==> src/rtl/tdma_slot_scheduler.sv <==
// Member-side TDMA slot scheduler: counts slots against the cluster head's
// frame_sync and runs one packet-builder request per frame in the own slot.
module tdma_slot_scheduler #(
    parameter int SLOT_CYCLES  = 256,
    parameter int MAX_SLOTS    = 16,
    parameter int GUARD_CYCLES = 8
) (
    input  logic        clk,
    input  logic        nrst,
    input  logic        en_pkt,
    input  logic [2:0]  fPktType,
    input  logic        role,
    input  logic        low_E,
    input  logic [15:0] myTimeslot,
    input  logic        frame_sync,
    input  logic        tx_ack,
    output logic [2:0]  state,
    output logic [15:0] slot_idx,
    output logic [15:0] frame_cnt,
    output logic        tx_window,
    output logic        tx_req,
    output logic        sos_flag,
    output logic        tx_miss,
    output logic        sched_err
);

    localparam int CW = (SLOT_CYCLES > 1) ? $clog2(SLOT_CYCLES) : 1;
    localparam logic [CW-1:0] CYC_LAST = CW'(SLOT_CYCLES - 1);
    localparam logic [CW-1:0] OPEN_LIM = CW'(SLOT_CYCLES - GUARD_CYCLES);
    localparam logic [15:0]   MAX_S    = 16'(MAX_SLOTS);
    localparam logic [15:0]   SLOT_END = 16'(MAX_SLOTS - 1);

    typedef enum logic [2:0] {
        S_IDLE  = 3'd0,
        S_ARMED = 3'd1,
        S_RUN   = 3'd2,
        S_TX    = 3'd3,
        S_DONE  = 3'd4
    } state_e;

    state_e        state_q;
    logic [15:0]   slot_q;
    logic [15:0]   frame_q;
    logic [CW-1:0] cyc_q;
    logic          win_q;
    logic          req_q;
    logic          sos_q;
    logic          latch_q;
    logic          miss_q;
    logic          err_q;

    logic hb;
    logic asg;
    logic slot_ok;
    logic counting;
    logic cyc_term;
    logic wrap;
    logic win_d;
    logic win_rise;
    logic ack_hit;
    logic latch_d;

    // Decode packet strobes and the slot/window conditions of this cycle
    always_comb begin
        hb       = en_pkt && (fPktType == 3'b000);
        asg      = en_pkt && (fPktType == 3'b100);
        slot_ok  = myTimeslot < MAX_S;
        counting = (state_q == S_RUN) || (state_q == S_TX) ||
                   (state_q == S_DONE);
        cyc_term = cyc_q == CYC_LAST;
        wrap     = cyc_term && (slot_q == SLOT_END);
        win_d    = counting && (slot_q == myTimeslot) &&
                   (cyc_q < OPEN_LIM);
        win_rise = win_d && !win_q;
        ack_hit  = (state_q == S_TX) && tx_ack && req_q;
        // an acked SOS request consumes the latch; low_E keeps re-arming it
        latch_d  = (latch_q && !(ack_hit && sos_q)) || low_E;
    end

    // Scheduler FSM with slot/frame counters and registered outputs
    always_ff @(posedge clk) begin
        if (!nrst) begin
            state_q <= S_IDLE;
            slot_q  <= '0;
            frame_q <= '0;
            cyc_q   <= '0;
            win_q   <= 1'b0;
            req_q   <= 1'b0;
            sos_q   <= 1'b0;
            latch_q <= 1'b0;
            miss_q  <= 1'b0;
            err_q   <= 1'b0;
        end else begin
            miss_q <= 1'b0;
            err_q  <= 1'b0;
            if (role) begin
                state_q <= S_IDLE;
                slot_q  <= '0;
                frame_q <= '0;
                cyc_q   <= '0;
                win_q   <= 1'b0;
                req_q   <= 1'b0;
                sos_q   <= 1'b0;
                latch_q <= 1'b0;
            end else if (hb) begin
                state_q <= S_IDLE;
                win_q   <= 1'b0;
                req_q   <= 1'b0;
                sos_q   <= 1'b0;
            end else if (asg && !slot_ok) begin
                err_q   <= 1'b1;
                state_q <= S_IDLE;
                win_q   <= 1'b0;
                req_q   <= 1'b0;
                sos_q   <= 1'b0;
            end else begin
                unique case (state_q)
                    S_IDLE: begin
                        if (asg) begin
                            state_q <= S_ARMED;
                            frame_q <= '0;
                        end
                    end
                    S_ARMED: begin
                        if (frame_sync) begin
                            state_q <= S_RUN;
                            slot_q  <= '0;
                            cyc_q   <= '0;
                        end
                    end
                    S_RUN, S_TX, S_DONE: begin
                        win_q   <= win_d;
                        latch_q <= latch_d;
                        if (frame_sync || wrap) begin
                            state_q <= S_RUN;
                            slot_q  <= '0;
                            cyc_q   <= '0;
                            frame_q <= frame_q + 16'd1;
                            if (state_q == S_TX) begin
                                req_q  <= 1'b0;
                                sos_q  <= 1'b0;
                                miss_q <= !ack_hit;
                            end
                        end else begin
                            if (cyc_term) begin
                                cyc_q  <= '0;
                                slot_q <= slot_q + 16'd1;
                            end else begin
                                cyc_q <= cyc_q + CW'(1);
                            end
                            if (state_q == S_RUN && win_rise) begin
                                state_q <= S_TX;
                                req_q   <= 1'b1;
                                sos_q   <= latch_q || low_E;
                            end else if (state_q == S_TX) begin
                                if (ack_hit) begin
                                    state_q <= S_DONE;
                                    req_q   <= 1'b0;
                                    sos_q   <= 1'b0;
                                end else if (!win_d) begin
                                    state_q <= S_DONE;
                                    req_q   <= 1'b0;
                                    sos_q   <= 1'b0;
                                    miss_q  <= 1'b1;
                                end
                            end
                        end
                    end
                    default: begin
                        state_q <= S_IDLE;
                        win_q   <= 1'b0;
                        req_q   <= 1'b0;
                        sos_q   <= 1'b0;
                    end
                endcase
            end
        end
    end

    assign state     = state_q;
    assign slot_idx  = slot_q;
    assign frame_cnt = frame_q;
    assign tx_window = win_q;
    assign tx_req    = req_q;
    assign sos_flag  = sos_q;
    assign tx_miss   = miss_q;
    assign sched_err = err_q;

endmodule

==> config.mk <==
export PLATFORM = asap7
export DESIGN_NAME = tdma_slot_scheduler
export DESIGN_NICKNAME = d
export VERILOG_FILES = /design/src/rtl/tdma_slot_scheduler.sv
export SDC_FILE = /design/constraint.sdc
export NUM_CORES = 1
export LEC_CHECK = 0
export BUFFER_PORTS_ARGS = -buffer_cell BUFx2_ASAP7_75t_R
export CAP_MARGIN = 5
export CORE_AREA = 1 1 7.9 14.9
export CORNER = TC
export DETAILED_ROUTE_END_ITERATION = 8
export DIE_AREA = 0 0 8.9 15.9
export PLACE_DENSITY = 0.69
export SLEW_MARGIN = 15
export SYNTH_ARGS = -nofsm -noshare
export SYNTH_HDL_FRONTEND = slang
export SYNTH_SLANG_ARGS = --single-unit
==> constraint.sdc <==
# times in ps, capacitances in fF
create_clock -name clk -period 439 [get_ports clk]
set_input_delay 43.9 -clock clk [delete_from_list [all_inputs] [get_ports clk]]
set_output_delay 43.9 -clock clk [all_outputs]
set_load 3 [all_outputs]
After elaboration in Yosys (flattened, before gate mapping):

Index checks and enable logic that the tools add are counted.
W data, S select, Z words.

* bits of input ports: 26
* logic and storage cells: 110
* output and inout port bits: 40
* register bits after elaboration: 49

* muxes and demuxes: 37
* bitwise gates (word level): 5
* eq/ne operators: 16
* reductions and logical operators: 37
* $lt $le $gt $ge: 2
* add/subtract/negate cells: 3

Operator list (number)
* $mux W16: 5
* $pmux W16 S2: 2
* $add A16 B1 Y16 const B: 2
* $mux W8: 3
* $mux W3: 7
* $eq A16 B16 Y1: 1
* $eq A16 B4 Y1 const B: 1
* $lt A16 B5 Y1 const B: 1
* $pmux W8 S2: 1
* $mux W1: 15
* $logic_and A1 B1 Y1: 12
* $reduce_and A4 Y1: 3
* $reduce_and A5 Y1: 2
* $ne A3 B3 Y1 const B: 3
* $pmux W3 S3: 1
* $add A8 B1 Y8 const B: 1
* $eq A8 B8 Y1 const B: 1
* $lt A8 B8 Y1 const B: 1
* $eq A3 B2 Y1 const B: 2
* $eq A3 B3 Y1 const B: 2
* $logic_not A3 Y1: 2
* $ne A2 B2 Y1 const B: 3
* $pmux W1 S2: 3
* $reduce_or A3 Y1: 2
* other kinds (11): 24

Depth between registers and ports, before layout:

Gate-level depths: netlist of run 1.

* word-level depth: 11
* gate-level depth with buffers: 9
* gate-level depth less buffers: 7

Worst setup path after synthesis of run 1:

Ideal clock, no wire load.

* kind: register to register
* start: register slot_q[1], in the netlist slot_idx[1]
* end: register slot_q[14], in the netlist slot_idx[14]
* data arrival time: 335.3 ps
* setup time: 20.2 ps
* clock period less this slack: 355.4 ps
* stages on the path, launching flop included: 8
* path buffers: 0
* path slack: 83.6 ps
* required time: 418.8 ps
* cells stage by stage: DFFHQNx1 > OR4x1 > OR3x1 > OR4x1 > OR3x1 > OR4x1 > OAI21x1 > AND3x2

* cells in the longest elaborated chain, start to end: 5
* elaborated cells between the ends (all ways): 9
* those cells by class: add/sub: 1; eq/ne: 2; mux: 3; reduce/logical: 3

Ends and longest elaborated chain
* from (decl): RTL line 42 `logic [15:0] slot_q;`
* from (signal assigned): RTL line 147 `slot_q <= slot_q + 16'd1;`
* parallel branches: the longest is 5 deep, another holds $add A16 B1 Y16

Parallel ways; which one is timed is not known. The select of a mux whose other input is x is not followed.
A chain may end at the register's enable or synchronous reset.

Worst setup path after layout of run 1:

* start: register slot_q[4], in the netlist slot_idx[4]
* end: register frame_q[14], in the netlist frame_cnt[14]

* cells in the longest elaborated chain, start to end: 5

Ends and longest elaborated chain
* $eq A16 B4 Y1: RTL line 71 `wrap = cyc_term && (slot_q == SLOT_END);`
* $logic_and A1 B1 Y1: RTL line 71
* $logic_or A1 B1 Y1: RTL line 134 `if (frame_sync || wrap) begin`
* $ne A2 B2 Y1 (no line)
* $reduce_and A5 Y1 (no line)
* to (signal assigned): RTL line 138 `frame_q <= frame_q + 16'd1;`
* to (decl): RTL line 43 `logic [15:0] frame_q;`

No other way between the ends.

==> run summary, run 1 <==
The total routed wire length on the M2 layer came out at 311 um. The chip height came out at 15.90 um. The hold violation total from the final report came out at 0.

The overall die width is 8.900 um. TritonCTS built the clock tree. After technology mapping, the gate count stands at 341. Headroom to the max-slew limit came out at 0.6741. For this run, the slowest stage of the critical path takes 76 ps.

The number of buffers created by CTS is 5. In the finished design, the share of the clock period the worst path needs comes to 0.8772. The multi-input combinational cell area is 25.08 um^2.

The critical setup path kind is reg2reg. The area of the core is 94.43 um^2. The tightest hold path in the finished design has a slack of 17.88 ps. In the final timing run, aggregate negative setup slack is 0 ps. The cell with the largest stage delay on the worst path is DFFHQNx1_ASAP7_75t_R. For this block, the initial DRC count from the detailed router was 65.

The leakage power total came out at 48.54 nW. The number of rows in the core area came out at 51. The worst voltage drop across the vdd grid came out at 1750 uV. The clock passes through at most 2 buffers. Dividing the detail-routed wire length by the instance count gives 1.692 um. The synthesized area per cell is 0.1244 um^2.

The count of cells resized by post-cts repair is 0. The flow ran to the end, and the final reports show no timing, DRC or antenna violations. Wire segments on M4 add up to 82 um in the final route. STA classifies the critical path startpoint as a flop.

The clock input transition at the sequential cells of the worst setup and hold paths came out at 29 ps. 66 I/O pins were placed. The tightest min-delay check is of the in2reg type. After filler insertion, the fill cell instance count of the layout stands at 526. The critical path data arrival time came out at 434 ps. The H-tree generated during clock tree synthesis spans 2 levels. The total wire length is 858 um.

The number of setup violations in the final report is 0. 0 antenna diodes ended up in the layout. After the last flow step, the layout net total stands at 430. The worst setup path is captured at a flop. The detailed-routing iteration count for the pre-antenna-repair pass came out at 2.

Traced cell by cell, the critical path runs through AND4x1, AND5x1, AND4x2, OAI21x1, OR5x1, XNOR2x2, AND2x2. The overall fraction of global-route tracks in use is 0.07638. The post-CTS setup buffer count is 0. The vias per cell is 6.310. The length of routed M3 wiring came out at 424 um.

The actual slew at the worst max-slew pin is 104.3 ps. Timing would allow up to 2597 MHz. The number of hold buffers added after CTS was 0.

Detailed placement finished with a half-perimeter wire length of 675.9 um. The signed area change from the synthesized netlist to the final layout came out at 19.62%. The netlist uses 32 different library cells. The number of DRC violations after detailed routing is 0. The number of pins with negative max-slew slack in the final report came out at 0. The sum of overflow across all layers after global routing came out at 0. In the final layout, flip-flops and latches occupy 14.29 um^2. The largest fanout on the critical path came out at 15. Counting every net in the synthesized netlist gives 367. Together, buffers and inverters on the worst path number 0. In the final layout, the share of cells above drive strength 1 is 0.3926. The time the worst path needs with I/O delays and setup came out at 385.1 ps. The congestion estimate from routability-driven global placement came to 0.5104.

Grouping stages by cell kind, the critical path spends the most delay in simple AND/OR/NAND/NOR gates. The critical path required time is 488 ps. In the layout the commonest cells are 65 x BUFx2_ASAP7_75t_R, 49 x DFFHQNx1_ASAP7_75t_R, 46 x INVx1_ASAP7_75t_R. The share of synthesized flip-flops with an asynchronous set or reset is 0. The via count of the first global-routing pass was 3041. The clock latency of the later-clocked register in the worst-skew pair is 59 ps.

The count of yosys warnings during synthesis is 1. The areal power density over the cells is 5037 mW/mm^2. The sequential fraction of the synthesis area is 0.3368.

The worst setup skew after layout came out at 3.941 ps. The largest net degree at the start of global routing came out at 21. The area enclosed by the die boundary is 141.5 um^2. The commonest register cell after synthesis is DFFHQNx1_ASAP7_75t_R.

The initial utilization of the core area, before any placement, comes to 0.4493. The post-synthesis cell area is 42.43 um^2. After synthesis the netlist holds a flip-flop and latch count of 49. The final route contains 3199 vias. Setup repair after global routing left no endpoint under its margin. Port buffering added 65 buffers. The sink count of the clock tree came out at 49. The most frequent standard cell in the layout excluding fill and tap cells is BUFx2_ASAP7_75t_R. The first global-routing pass estimated 1377 um of wire. The count of maximum capacitance violations is 0. The detail route stage leaves a number of antenna-violating nets equal to 0. The cell at the root of the clock tree is BUFx4_ASAP7_75t_R.
-- path summary, 6_finish.rpt --
kind / startpoint / endpoint / slack (ps) / depth (start not counted)
max: slot_idx[4] / frame_cnt[14] / 54 / 7
min: tx_ack / tx_miss / 18 / 3
max reg2reg: slot_idx[4] / frame_cnt[14] / 54 / 7
min reg2reg: cyc_q[7] / cyc_q[7] / 54 / 1
-- power by group --
group	internal, mW	switching (mW)	leakage (nW)
Combinational	0.00820	0.00882	35.9
Sequential	0.131	0.000127	10.7
Clock	0.0624	0.0449	1.93
Total	0.202	0.0539	48.5
-- worst min-delay path: stages --
cell	delay [ps]
BUFx2_ASAP7_75t_R	15
AOI21x1_ASAP7_75t_R	9
AND5x1_ASAP7_75t_R	25
-- flip-flops by register name, summed over array words and instances, names as in the netlist --
register,count
latch_q,1
sched_err,1
frame_cnt,16
sos_flag,1
tx_req,1
tx_miss,1
slot_idx,16
tx_window,1
cyc_q,8
state,3
-- synthesized netlist by cell type, types with 8 or more instances --
| library cell | instances | area (um^2) |
|---|---|---|
| AND3x1_ASAP7_75t_R | 22 | 1.925 |
| NAND2x1_ASAP7_75t_R | 19 | 1.662 |
| OA21x2_ASAP7_75t_R | 11 | 1.123 |
| NOR2x1_ASAP7_75t_R | 10 | 0.8748 |
| OR4x1_ASAP7_75t_R | 19 | 1.939 |
| AO21x1_ASAP7_75t_R | 8 | 0.6998 |
| AND4x1_ASAP7_75t_R | 11 | 1.123 |
| OR3x1_ASAP7_75t_R | 22 | 1.925 |
| AND2x2_ASAP7_75t_R | 26 | 2.274 |
| INVx1_ASAP7_75t_R | 46 | 2.012 |
| XOR2x2_ASAP7_75t_R | 13 | 2.085 |
| DFFHQNx1_ASAP7_75t_R | 49 | 14.29 |
| XNOR2x2_ASAP7_75t_R | 16 | 2.566 |
| OAI21x1_ASAP7_75t_R | 16 | 1.866 |
-- layer usage --
metal,GRT usage,part of all wire
M2,0.1596,0.36
M3,0.1593,0.49
M4,0.02339,0.096
M5,0.02873,0.045
M6,0,0
M7,0,0
-- area by class of cell --
cell class              count  area share
inverters                  48     0.04223
clock buffers               8     0.02672
well taps                 102     0.05860
repair buffers             67     0.09681
multi-input cells         233      0.4941
flip-flops and latches     49      0.2815
-- per-stage QoR --
step	utilization	total power [mW]	cell area [um^2]	setup WS, ps	cells
2_1_floorplan	-	0.1486	42.43	83.57	341
3_3_place_gp	0.5231	0.1540	49.40	59.76	499
3_5_place_dp	0.5231	0.1542	49.40	55.41	499
4_1_cts	0.5374	0.2570	50.75	54.91	507
5_1_grt	0.5374	0.2613	50.75	46.26	507
6_report	0.5374	0.2556	50.75	53.92	507
-- cells by family (layout without fill, tap and decap cells) --
family / count (synthesis) / in the layout / synth area share
compound gates: 54 / 54 / 0.1481
xor+xnor: 30 / 30 / 0.1137
buf+inv: 59 / 123 / 0.07216
flops: 49 / 49 / 0.3368
simple gates: 149 / 149 / 0.3292
No activity file was read; power rests on OpenSTA's default activity.
==> inputs of run 2 (changes only) <==
--- a/config.mk
+++ b/config.mk
@@ -7,11 +7,13 @@
 export LEC_CHECK = 0
 export BUFFER_PORTS_ARGS = -buffer_cell BUFx2_ASAP7_75t_R
 export CAP_MARGIN = 5
-export CORE_AREA = 1 1 7.9 14.9
+export CELL_PAD_IN_SITES_DETAIL_PLACEMENT = 0
+export CELL_PAD_IN_SITES_GLOBAL_PLACEMENT = 1
+export CORE_AREA = 1 1 8.2 15.4
 export CORNER = TC
 export DETAILED_ROUTE_END_ITERATION = 8
-export DIE_AREA = 0 0 8.9 15.9
-export PLACE_DENSITY = 0.69
+export DIE_AREA = 0 0 9.2 16.4
+export PLACE_DENSITY_LB_ADDON = 0.1
 export SLEW_MARGIN = 15
 export SYNTH_ARGS = -nofsm -noshare
 export SYNTH_HDL_FRONTEND = slang
==> run 2 against run 1 <==
  * Power shrank 15%
  * Cell count grew 0.79%
  * Via count shrank 2.2%
  * Clock-buffer cell count shrank 1
  * Wire length grew 3.4%
  * Critical path depth is the same
  * Sequential power is essentially flat
  * Die area grew 6.6%
  * Register-to-register slack lost 2 ps
  * Sequential cell count is the same
  * Global-route usage shrank 0.36 points
  * Utilization shrank 4.4 points
  * Critical path type unchanged
  * Largest power group unchanged
  * Highest routed layer unchanged
==> run summary, run 2 (synthesis results as in run 1) <==
The largest fanout on the critical path is 15. Setup repair after global routing left no endpoint under its margin. The critical path data arrival time is 435 ps. The H-tree was split into 2 levels. The total wire length is 887 um. The worst voltage drop across the vdd grid came out at 1205 uV. The overall die width came out at 9.200 um. The library cell used most frequently in the layout, excluding fill and tap cells, is BUFx2_ASAP7_75t_R. The worst setup path is captured at a flop. The leakage power total is 47.63 nW. The count of nets left with antenna violations after detail routing came out at 0. Setup violations remaining at the end of the flow were counted as 0. The critical path required time is 487 ps. The vias per cell came out at 6.121. The time the worst path needs with I/O delays and setup came out at 387.3 ps. The worst register-to-register path ends at frame_cnt[14]. After global routing, the most crowded layer is M3. For this run, the total global-route usage over all layers was measured as 0.07279. The largest net degree at the start of global routing came out at 21. The detailed router's first-iteration violation count came out at 50. The vias after detailed routing is 3128.

The clock input transition at the sequential cells of the worst setup and hold paths is 27 ps. The initial core utilization came out at 0.4160. Measured along the y axis, the die boundary spans 16.40 um. The worst setup path is launched from a flop. The number of buffers created by CTS is 5. The worst register-to-register path begins at slot_idx[4].

For this run the aggregate overflow at the end of global routing stands at 0. The count of maximum capacitance violations is 0. The total negative slack for setup checks came out at 0 ps. Tracing the worst setup path back leads to its startpoint at slot_idx[4]. The clock net in this run drives a total of 49 sinks. The maximum clock frequency is 2582 MHz.

The actual slew at the worst max-slew pin is 105.8 ps. The routing usage on M4 came out at 0.01630. The detailed-routing iteration count for the pre-antenna-repair pass is 3. The critical path is of the reg2reg type.

The count of cells resized by post-cts repair is 0. The wire length of the first global-routing pass came out at 1402 um. The total half-perimeter wirelength after legalization and detailed placement came out at 716.4 um. The signed area change from the synthesized netlist to the final layout is 18.56%. In this run the standard cell core region covers 102.0 um^2.

The count of boundary I/O pins is 66. The setup slack at placement is 50.82 ps. The routability-driven placement congestion ratio came out at 0.5062. The number of rows in the core area is 53. The worst register-to-register path has a setup slack of 52 ps. The cell at the root of the clock tree is BUFx4_ASAP7_75t_R. The hold violation total from the final report came out at 0. For this run, global-route usage on M2 was measured as 0.1422. Fill cells in the final layout number 549. The number of cells traversed by the worst register-to-register path is 7. The remaining max-slew budget at the tightest pin came out at 0.6695. In this run the deepest clock path goes through 2 buffers. The worst setup margin came out at 51.65 ps.

For this design the ratio of total power to cell area is 4319 mW/mm^2. Between clock sinks in the finished design, the worst skew comes to 3.347 ps. In the final layout, flip-flops and latches occupy 14.29 um^2. The average wire per cell in the routed design came out at 1.736 um. The via count of the first global-routing pass came out at 3079.

The net count reported at finish is 431. The type of the worst min-delay path is in2reg. Hold repair after CTS inserted 0 buffers. The total of buffers placed on input and output ports came out at 65. The CTS tree is done.

The later pin in the worst-skew pair is clocked with a latency of 58 ps. Buffers added to address setup during post-CTS repair amount to 0. For this run, global-route usage on M3 was measured as 0.1604.

The share of cells above drive strength 1 is 0.3926. The flow ran to the end, and the final reports show no timing, DRC or antenna violations. The post-route clock period utilization came out at 0.8823.

The multi-input combinational cell area came out at 25.08 um^2. The library cells used most frequently in the layout, excluding fill and tap cells, are 66 x BUFx2_ASAP7_75t_R, 49 x DFFHQNx1_ASAP7_75t_R, 46 x INVx1_ASAP7_75t_R. The most critical setup path has its endpoint at frame_cnt[14]. The number of DRC violations after detailed routing is 0.

The floorplan step defined a die boundary enclosing 150.9 um^2. The repair_antennas step left the layout with diodes totalling 0. The number of pins with negative max-slew slack in the final report was 0.
==> run 2: worst max-delay path, cell delays in order, from the launching register on <==
cell and delay [ps]:
DFFHQNx1_ASAP7_75t_R 77, AND4x1_ASAP7_75t_R 38, AND5x1_ASAP7_75t_R 42, AND4x2_ASAP7_75t_R 49, OAI21x1_ASAP7_75t_R 44, OR5x1_ASAP7_75t_R 70
XNOR2x2_ASAP7_75t_R 34, AND2x2_ASAP7_75t_R 19
==> run 2: area by class of cell <==
type / instances / area share
Clock buffer: 7 / 0.01391
Inverter: 48 / 0.04261
Multi-Input combinational cell: 233 / 0.4986
Sequential cell: 49 / 0.2841
Tap cell: 106 / 0.06145
Timing Repair Buffer: 68 / 0.09942
==> run 2: through the flow <==
step	hold WS (ps)	util	area, um^2	std cells	power [mW]
6_report	18.74	0.4931	50.30	511	0.2172
5_1_grt	16.09	0.4931	50.30	511	0.2230
4_1_cts	16.34	0.4931	50.30	511	0.2192
3_5_place_dp	55.98	0.4863	49.60	504	0.1543
3_3_place_gp	53.65	0.4863	49.60	504	0.1541
2_1_floorplan	51.41	-	42.43	341	0.1486
==> run 2: where the power goes <==
group          internal (mW)  switching [mW]  leakage (nW)
Combinational        0.00820         0.00896          36.1
Sequential             0.131        0.000127          10.7
Clock                 0.0272          0.0415         0.801
Total                  0.167          0.0506          47.6
==> run 2: worst min-delay path by stage <==
stage / end / startpoint / cells past startpoint / slack [ps]
2_1_floorplan: cyc_q[7] / cyc_q[7] / 1 / 51
3_3_place_gp: cyc_q[7] / cyc_q[7] / 1 / 54
3_5_place_dp: cyc_q[7] / cyc_q[7] / 1 / 56
4_1_cts: tx_miss / tx_ack / 3 / 16
5_1_grt: tx_miss / tx_ack / 3 / 16
6_report: tx_miss / tx_ack / 3 / 19
==> run 2: routing by layer <==
metal	vias up	routed length, um
M2	1637	339
M3	149	450
M5	0	58
M7	-	0
M1	1293	-
M6	0	0
M4	49	38
